File: src/rtl/pipe_skid_reg_pkg.sv
// rtl/pipe_skid_reg_pkg.sv - shared state encodings and constants for the pipeline skid register
package pipe_skid_reg_pkg;

  typedef enum logic [1:0] {
    PSR_EMPTY = 2'd0,
    PSR_ONE   = 2'd1,
    PSR_FULL  = 2'd2
  } psr_state_e;

  localparam int unsigned PSR_DEF_PC_W   = 30;
  localparam int unsigned PSR_DEF_DATA_W = 128;
  localparam int unsigned PSR_DEF_CNT_W  = 16;

  localparam logic [PSR_DEF_DATA_W-1:0] PSR_NOP_PAYLOAD = '0;

  // Level of the reset input that means "in reset".
  localparam logic PSR_RESET_ACTIVE = 1'b0;

endpackage

File: src/rtl/pipe_skid_reg_if.sv
// rtl/pipe_skid_reg_if.sv - valid/ready stage handshake carrying a PC and an opaque payload
interface pipe_skid_reg_if #(
  parameter int unsigned PC_W   = 30,
  parameter int unsigned DATA_W = 128
);

  logic              valid;
  logic              ready;
  logic [PC_W-1:0]   pc;
  logic [DATA_W-1:0] data;

  modport master (
    output valid,
    output pc,
    output data,
    input  ready
  );

  modport slave (
    input  valid,
    input  pc,
    input  data,
    output ready
  );

endinterface

File: src/rtl/pipe_skid_reg_sat_counter.sv
// rtl/pipe_skid_reg_sat_counter.sv - saturating up-counter for performance monitoring
module sat_counter
  import pipe_skid_reg_pkg::*;
#(
  parameter int unsigned W = 16
) (
  input  logic         clk,
  input  logic         reset,
  input  logic         inc,
  output logic [W-1:0] cnt
);

  logic [W-1:0] cnt_q;
  logic [W-1:0] cnt_d;

  always_comb begin
    cnt_d = cnt_q;
    if (inc && (cnt_q != {W{1'b1}})) begin
      cnt_d = cnt_q + W'(1);
    end
  end

  always_ff @(posedge clk) begin
    if (reset == PSR_RESET_ACTIVE) begin
      cnt_q <= '0;
    end else begin
      cnt_q <= cnt_d;
    end
  end

  assign cnt = cnt_q;

endmodule

File: src/rtl/pipe_skid_reg.sv
// rtl/pipe_skid_reg.sv - generic pipeline stage register with 2-entry skid buffer, flush and bubble counter
module pipe_skid_reg
  import pipe_skid_reg_pkg::*;
#(
  parameter int unsigned       PC_W        = PSR_DEF_PC_W,
  parameter int unsigned       DATA_W      = PSR_DEF_DATA_W,
  parameter logic [DATA_W-1:0] NOP_PAYLOAD = {DATA_W{1'b0}},
  parameter int unsigned       CNT_W       = PSR_DEF_CNT_W
) (
  input  logic                  clk,
  input  logic                  reset,
  input  logic                  stall,
  input  logic                  flush,
  pipe_skid_reg_if.slave        up,
  pipe_skid_reg_if.master       dn,
  output logic                  skid_full,
  output logic [CNT_W-1:0]      bubble_cnt
);

  psr_state_e        state_q, state_d;
  logic [PC_W-1:0]   main_pc_q, main_pc_d;
  logic [DATA_W-1:0] main_data_q, main_data_d;
  logic [PC_W-1:0]   skid_pc_q, skid_pc_d;
  logic [DATA_W-1:0] skid_data_q, skid_data_d;

  logic up_ready;
  logic dn_valid;
  logic up_fire;
  logic dn_fire;

  // Both handshake outputs decode straight from the state flop, so up_ready is registered.
  assign up_ready = (state_q != PSR_FULL);
  assign dn_valid = (state_q != PSR_EMPTY);
  assign up_fire  = up.valid & up_ready & ~flush;
  assign dn_fire  = dn_valid & dn.ready & ~stall;

  always_comb begin
    state_d     = state_q;
    main_pc_d   = main_pc_q;
    main_data_d = main_data_q;
    skid_pc_d   = skid_pc_q;
    skid_data_d = skid_data_q;

    if (flush) begin
      state_d     = PSR_EMPTY;
      main_pc_d   = '0;
      main_data_d = NOP_PAYLOAD;
      skid_pc_d   = '0;
      skid_data_d = NOP_PAYLOAD;
    end else begin
      unique case (state_q)
        PSR_EMPTY: begin
          if (up_fire) begin
            state_d     = PSR_ONE;
            main_pc_d   = up.pc;
            main_data_d = up.data;
          end
        end
        PSR_ONE: begin
          if (up_fire && dn_fire) begin
            main_pc_d   = up.pc;
            main_data_d = up.data;
          end else if (up_fire) begin
            state_d     = PSR_FULL;
            skid_pc_d   = up.pc;
            skid_data_d = up.data;
          end else if (dn_fire) begin
            state_d     = PSR_EMPTY;
            main_pc_d   = '0;
            main_data_d = NOP_PAYLOAD;
          end
        end
        PSR_FULL: begin
          if (dn_fire) begin
            state_d     = PSR_ONE;
            main_pc_d   = skid_pc_q;
            main_data_d = skid_data_q;
            skid_pc_d   = '0;
            skid_data_d = NOP_PAYLOAD;
          end
        end
        default: begin
          state_d     = PSR_EMPTY;
          main_pc_d   = '0;
          main_data_d = NOP_PAYLOAD;
          skid_pc_d   = '0;
          skid_data_d = NOP_PAYLOAD;
        end
      endcase
    end
  end

  always_ff @(posedge clk) begin
    if (reset == PSR_RESET_ACTIVE) begin
      state_q     <= PSR_EMPTY;
      main_pc_q   <= '0;
      main_data_q <= NOP_PAYLOAD;
      skid_pc_q   <= '0;
      skid_data_q <= NOP_PAYLOAD;
    end else begin
      state_q     <= state_d;
      main_pc_q   <= main_pc_d;
      main_data_q <= main_data_d;
      skid_pc_q   <= skid_pc_d;
      skid_data_q <= skid_data_d;
    end
  end

  assign up.ready  = up_ready;
  assign dn.valid  = dn_valid;
  assign dn.pc     = main_pc_q;
  assign dn.data   = main_data_q;
  assign skid_full = ~up_ready;

  sat_counter #(
    .W (CNT_W)
  ) u_bubble_cnt (
    .clk   (clk),
    .reset (reset),
    .inc   (~dn_valid),
    .cnt   (bubble_cnt)
  );

endmodule

File: src/flat_wrapper.sv
// flat-port wrapper written by rule: the top's interface ports become plain ports
module pipe_skid_reg_flat import pipe_skid_reg_pkg::*;
#(
  parameter int unsigned       PC_W        = PSR_DEF_PC_W,
  parameter int unsigned       DATA_W      = PSR_DEF_DATA_W,
  parameter logic [DATA_W-1:0] NOP_PAYLOAD = {DATA_W{1'b0}},
  parameter int unsigned       CNT_W       = PSR_DEF_CNT_W
)
  (clk, reset, stall, flush, skid_full, bubble_cnt, up_valid, up_pc, up_data, up_ready, dn_valid, dn_pc, dn_data, dn_ready);
  pipe_skid_reg_if #(.PC_W(PC_W), .DATA_W(DATA_W)) up_i ();
  pipe_skid_reg_if #(.PC_W(PC_W), .DATA_W(DATA_W)) dn_i ();
  input  logic clk;
  input  logic reset;
  input  logic stall;
  input  logic flush;
  output logic skid_full;
  output logic [CNT_W-1:0] bubble_cnt;
  input wire logic [$bits(up_i.valid)-1:0] up_valid;
  input wire logic [$bits(up_i.pc)-1:0] up_pc;
  input wire logic [$bits(up_i.data)-1:0] up_data;
  output wire logic [$bits(up_i.ready)-1:0] up_ready;
  output wire logic [$bits(dn_i.valid)-1:0] dn_valid;
  output wire logic [$bits(dn_i.pc)-1:0] dn_pc;
  output wire logic [$bits(dn_i.data)-1:0] dn_data;
  input wire logic [$bits(dn_i.ready)-1:0] dn_ready;
  assign up_i.valid = up_valid;
  assign up_i.pc = up_pc;
  assign up_i.data = up_data;
  assign up_ready = up_i.ready;
  assign dn_valid = dn_i.valid;
  assign dn_pc = dn_i.pc;
  assign dn_data = dn_i.data;
  assign dn_i.ready = dn_ready;
  pipe_skid_reg #(.PC_W(PC_W), .DATA_W(DATA_W), .NOP_PAYLOAD(NOP_PAYLOAD), .CNT_W(CNT_W)) u_core (.clk(clk), .reset(reset), .stall(stall), .flush(flush), .up(up_i), .dn(dn_i), .skid_full(skid_full), .bubble_cnt(bubble_cnt));
endmodule
File: config.mk
export PLATFORM = asap7
export DESIGN_NAME = pipe_skid_reg_flat
export DESIGN_NICKNAME = d
export VERILOG_FILES = /design/src/rtl/pipe_skid_reg_pkg.sv /design/src/rtl/pipe_skid_reg_if.sv /design/src/rtl/pipe_skid_reg_sat_counter.sv /design/src/rtl/pipe_skid_reg.sv /design/src/flat_wrapper.sv
export SDC_FILE = /design/constraint.sdc
export NUM_CORES = 1
export LEC_CHECK = 0
export ABC_AREA = 1
export BUFFER_PORTS_ARGS = -buffer_cell BUFx2_ASAP7_75t_R
export CORE_ASPECT_RATIO = 1.2
export CORE_MARGIN = 1
export CORE_UTILIZATION = 44
export CORNER = WC
export DETAILED_ROUTE_END_ITERATION = 7
export MAX_ROUTING_LAYER = M5
export PLACE_DENSITY_LB_ADDON = 0.12
export SKIP_LAST_GASP = 1
export SYNTH_ARGS = -nofsm -noshare
export SYNTH_HDL_FRONTEND = slang
export SYNTH_HIERARCHICAL = 1
export SYNTH_MINIMUM_KEEP_SIZE = 0
export SYNTH_SLANG_ARGS = --single-unit
File: constraint.sdc
# times in ps, capacitances in fF
create_clock -name clk -period 560 [get_ports clk]
set_clock_uncertainty 10 [all_clocks]
set_input_delay 28 -clock clk [delete_from_list [all_inputs] [get_ports clk]]
set_output_delay 28 -clock clk [all_outputs]
set_load 2 [all_outputs]
==> impl_metrics.prom <==
# TYPE chip_impl_metric gauge
chip_impl_info{name="unrepaired_setup_endpoints_after_global_routing",value="false"} 1
chip_impl_metric{name="xor_and_xnor_area_share_after_synthesis",unit=""} 0
chip_impl_metric{name="initial_core_util",unit=""} 0.445
chip_impl_info{name="timing.setup.critical_path_class",value="reg2reg"} 1
chip_impl_info{name="synth.area.top_cells",value="DFFHQNx1 (33%), AOI21x1 (14%), OAI21x1 (13%), NAND3x1 (8.8%), OA21x2 (5.2%)"} 1
chip_impl_metric{name="drt_wl_total",unit="microns"} 7200
chip_impl_info{name="yosys.cell_count.top_type",value="AOI21x1"} 1
chip_impl_metric{name="cellPowerDensity",unit="mW/mm^2"} 3660
chip_impl_metric{name="vdd_ir_drop_max",unit="V"} 0.00182
chip_impl_metric{name="grt_pass1_wl",unit="microns"} 11300
chip_impl_metric{name="die_height",unit="microns"} 30.3
chip_impl_metric{name="power.leakage",unit="nW"} 4240
chip_impl_metric{name="worst-path-buf-inv",unit=""} 5
chip_impl_metric{name="routed_length_on_m3",unit="microns"} 3570
chip_impl_metric{name="layout.filler_cells",unit=""} 3602
chip_impl_metric{name="gr-total-overflow",unit=""} 0
chip_impl_info{name="cts_root_buf",value="BUFx8"} 1
chip_impl_metric{name="wire_per_inst",unit="microns"} 2.17
chip_impl_metric{name="die_w",unit="microns"} 25.6
chip_impl_metric{name="synthToLayoutAreaGrowth",unit="%"} 23.0
chip_impl_metric{name="hold_viol_final",unit=""} 0
chip_impl_metric{name="crit_path_max_fanout",unit=""} 30
chip_impl_metric{name="drc",unit=""} 0
chip_impl_metric{name="synth_compound_area_frac",unit=""} 0.327
chip_impl_metric{name="synth.cell_area",unit="sq um"} 293
chip_impl_info{name="min_path_type",value="in2reg"} 1
chip_impl_metric{name="setup_tns",unit="ps"} 0
chip_impl_metric{name="critical_path_required",unit="ps"} 656
chip_impl_metric{name="synth_top_area_share",unit=""} 0.332
chip_impl_metric{name="fin_crit_sh",unit=""} 0.961
chip_impl_metric{name="m2_layer_wirelength_in_the_final_routing",unit="microns"} 2920
chip_impl_metric{name="max_clock_freq",unit="GHz"} 1.86
chip_impl_metric{name="drt-pass1-iter-count",unit=""} 4
chip_impl_metric{name="yosys.area_share.adder",unit=""} 0
chip_impl_metric{name="pin_count_of_the_biggest_net_entering_global_routing",unit=""} 93
chip_impl_metric{name="postSynthCellCount",unit=""} 2287
chip_impl_metric{name="synth_area_per_cell",unit="sq um"} 0.128
chip_impl_metric{name="drt_first_iter_violations",unit=""} 281
chip_impl_metric{name="critPathArrivalTime",unit="ps"} 634
chip_impl_metric{name="clk_pin_slew",unit="ps"} 26
chip_impl_metric{name="slew_headroom",unit=""} 0.173
chip_impl_metric{name="postSynth.asyncResetShare",unit=""} 0
chip_impl_metric{name="cts-htree-levels",unit=""} 1
chip_impl_info{name="top_flip_flop_cell_by_instance_count_after_synthesis",value="DFFHQNx1"} 1
chip_impl_info{name="cts_tree",value="built"} 1
chip_impl_metric{name="vias_after_detailed_routing",unit=""} 22900
chip_impl_metric{name="insertion_delay_to_the_later_sink_of_the_worst_skew_pair",unit="ps"} 131
chip_impl_metric{name="setup_viol",unit=""} 0
chip_impl_metric{name="core_area",unit="sq um"} 660
chip_impl_metric{name="detail_route.vias_per_cell",unit=""} 6.91
chip_impl_metric{name="synth_warn",unit=""} 34
chip_impl_metric{name="postCtsSetupRepairBufs",unit=""} 0
chip_impl_metric{name="detailed_place_hpwl",unit="microns"} 4590
chip_impl_metric{name="dpl.cell_count",unit=""} 2692
chip_impl_metric{name="antenna-diode-count",unit=""} 0
chip_impl_metric{name="design.final.nets",unit=""} 3261
chip_impl_metric{name="critPathMaxStageDelay",unit="ps"} 116
chip_impl_info{name="synth_comb_area_leader",value="compound AO/OA/AOI/OAI gates"} 1
chip_impl_metric{name="track_usage",unit=""} 0.144
chip_impl_metric{name="synth.ff_latch_count",unit=""} 334
chip_impl_metric{name="max-clock-path-buffers",unit=""} 3
chip_impl_metric{name="number_of_distinct_library_cells_after_synthesis",unit=""} 31
chip_impl_info{name="run_status",value="complete, no violations"} 1
chip_impl_metric{name="drtAntennaViolNets",unit=""} 0
chip_impl_metric{name="fin_cells",unit=""} 3317
chip_impl_metric{name="register_area",unit="sq um"} 97.4
chip_impl_info{name="synthDominantAreaCellType",value="DFFHQNx1"} 1
chip_impl_info{name="synth.top_cells.by_count",value="AOI21x1 (345), INVx1 (342), DFFHQNx1 (334)"} 1
chip_impl_metric{name="cts.sink_count",unit=""} 334
chip_impl_metric{name="pin_count",unit=""} 341
chip_impl_metric{name="yosysSeqAreaShare",unit=""} 0.332
chip_impl_metric{name="timing_worst_slew_pin_value",unit="ps"} 265
chip_impl_metric{name="synthSimpleGateAreaFrac",unit=""} 0.208
chip_impl_metric{name="gp_congestion",unit=""} 0.598
chip_impl_metric{name="post_route_cells_drive_above_1_share",unit=""} 0.391
chip_impl_metric{name="cts_buffers",unit=""} 21
chip_impl_metric{name="syn-num-nets",unit=""} 2451
chip_impl_info{name="cp-start-kind",value="flip-flop"} 1
chip_impl_metric{name="finalMaxSlewViolations",unit=""} 0
chip_impl_metric{name="placement_rows",unit=""} 104
chip_impl_metric{name="multi_input_area",unit="sq um"} 157
chip_impl_metric{name="route.m4.wl",unit="microns"} 524
chip_impl_metric{name="hold_slack",unit="ps"} 2.14
chip_impl_metric{name="io_buffer_count",unit=""} 340
chip_impl_metric{name="finish.utilization",unit=""} 0.547
chip_impl_info{name="cpLargestDelayFamily",value="buffers and inverters"} 1
chip_impl_metric{name="grt_pass1_vias",unit=""} 22100
chip_impl_metric{name="finalCriticalPeriod",unit="ps"} 538
chip_impl_metric{name="total_die_area",unit="sq um"} 774
chip_impl_info{name="worstPathCellList",value="INVx6 > NAND3x1 > AOI21x1 > BUFx5 > BUFx5 > NAND2x1 > BUFx2 > AOI21x1 > BUFx2"} 1
chip_impl_info{name="cell_at_the_slowest_stage_of_the_critical_path",value="DFFHQNx1"} 1
chip_impl_info{name="worst_setup_path_end_kind",value="flip-flop"} 1
chip_impl_metric{name="max_cap_violations",unit=""} 0
chip_impl_metric{name="report.power.total",unit="W"} 0.00132
[metrics by stage]
stage	setup slack [ps]	instance area [sq um]
after detailed placement	70.0	308
final	21.8	361
after CTS	18.9	357
after global routing	0.0968	361
after global placement	77.3	308
after floorplan	107	293
[cells in the final DEF (no fill, tap or decap)]
cell type	synthesis	layout
DFFHQNx3	0	1
BUFx8	0	3
BUFx10	1	6
BUFx16f	0	18
CKINVDCx5p33	0	1
BUFx6f	11	23
AOI211x1	1	1
AO21x1	2	2
AO22x1	12	12
NOR2x1	29	29
NAND3x1	160	160
INVx2	4	3
OAI21x1	328	328
BUFx3	40	18
BUFx5	1	13
NAND2x2	2	2
AOI21x1	345	345
BUFx24	0	2
INVx6	0	2
NOR3x1	2	2
INVx1	342	342
BUFx4f	6	3
NAND3x2	1	1
BUFx2	121	948
AO21x2	1	1
OR4x2	1	1
NOR2x2	9	9
AND3x1	165	165
AOI22x1	1	1
NAND2x1	173	173
DFFHQNx1	334	333
INVx11	0	1
AND2x2	10	10
INVx3	2	1
OA21x2	149	149
[timing repair]
action                     CTS  global route
hold endpoints to repair   332            46
resized for setup            1             0
hold buffers               547            43
setup endpoints to repair    1             0
[state kept, by name, summed over array words and instances (netlist names)]
signal,cells
u_core/dn.pc,30
u_core/state_q,2
u_core/dn.data,128
u_core/skid_pc_q,30
u_core/skid_data_q,128
u_core/u_bubble_cnt/cnt,16
[tightest hold or removal path: cells and delay by family]
kind                   cells  cell delay [ps]
AND/OR/NAND/NOR            1               17
buffers and inverters      4              107
AO/OA/AOI/OAI              1               12
[logic make-up (layout without fill, tap and decap cells)]
group	Yosys count	after routing
compound gates	839	839
buf+inv	562	1384
flops	334	334
simple gates	552	552
[report_power, final]
group | leakage, nW | switching (W) | internal [W]
Clock | 192 | 0.000205 | 0.000261
Combinational | 3190 | 0.000151 | 0.000120
Sequential | 856 | 0.00000376 | 0.000575
[final timing paths]
path | to | cells past startpoint | from | slack (ps)
setup / recovery | u_core/dn.data[63]$_SDFFE_PP0P_ | 9 | u_core/state_q[0]$_SDFFE_PP0P_ | 22
hold reg to reg | u_core/dn.data[68]$_SDFFE_PP0P_ | 2 | u_core/skid_data_q[68]$_SDFFE_PP0P_ | 81
hold / removal | u_core/dn.data[68]$_SDFFE_PP0P_ | 6 | up_data[68] | 2
setup reg to reg | u_core/dn.data[63]$_SDFFE_PP0P_ | 9 | u_core/state_q[0]$_SDFFE_PP0P_ | 22
[layer usage]
metal | vias up | track usage | share of wire
M1 | 9111 | - | -
M2 | 12500 | 0.262 | 0.41
M3 | 1061 | 0.233 | 0.50
M4 | 205 | 0.0217 | 0.073
M5 | 0 | 0.0204 | 0.026
M6 | 0 | - | 0
M7 | - | - | 0
[layout make-up]
type,instances,area share
multi-input combinational,1391,0.435
sequential,334,0.270
timing repair buffer,1000,0.209
inverter,349,0.0433
clock buffer,34,0.0247
tap,208,0.0168
clock inverter,1,0.000890
Power figures use the tool's default switching activity.
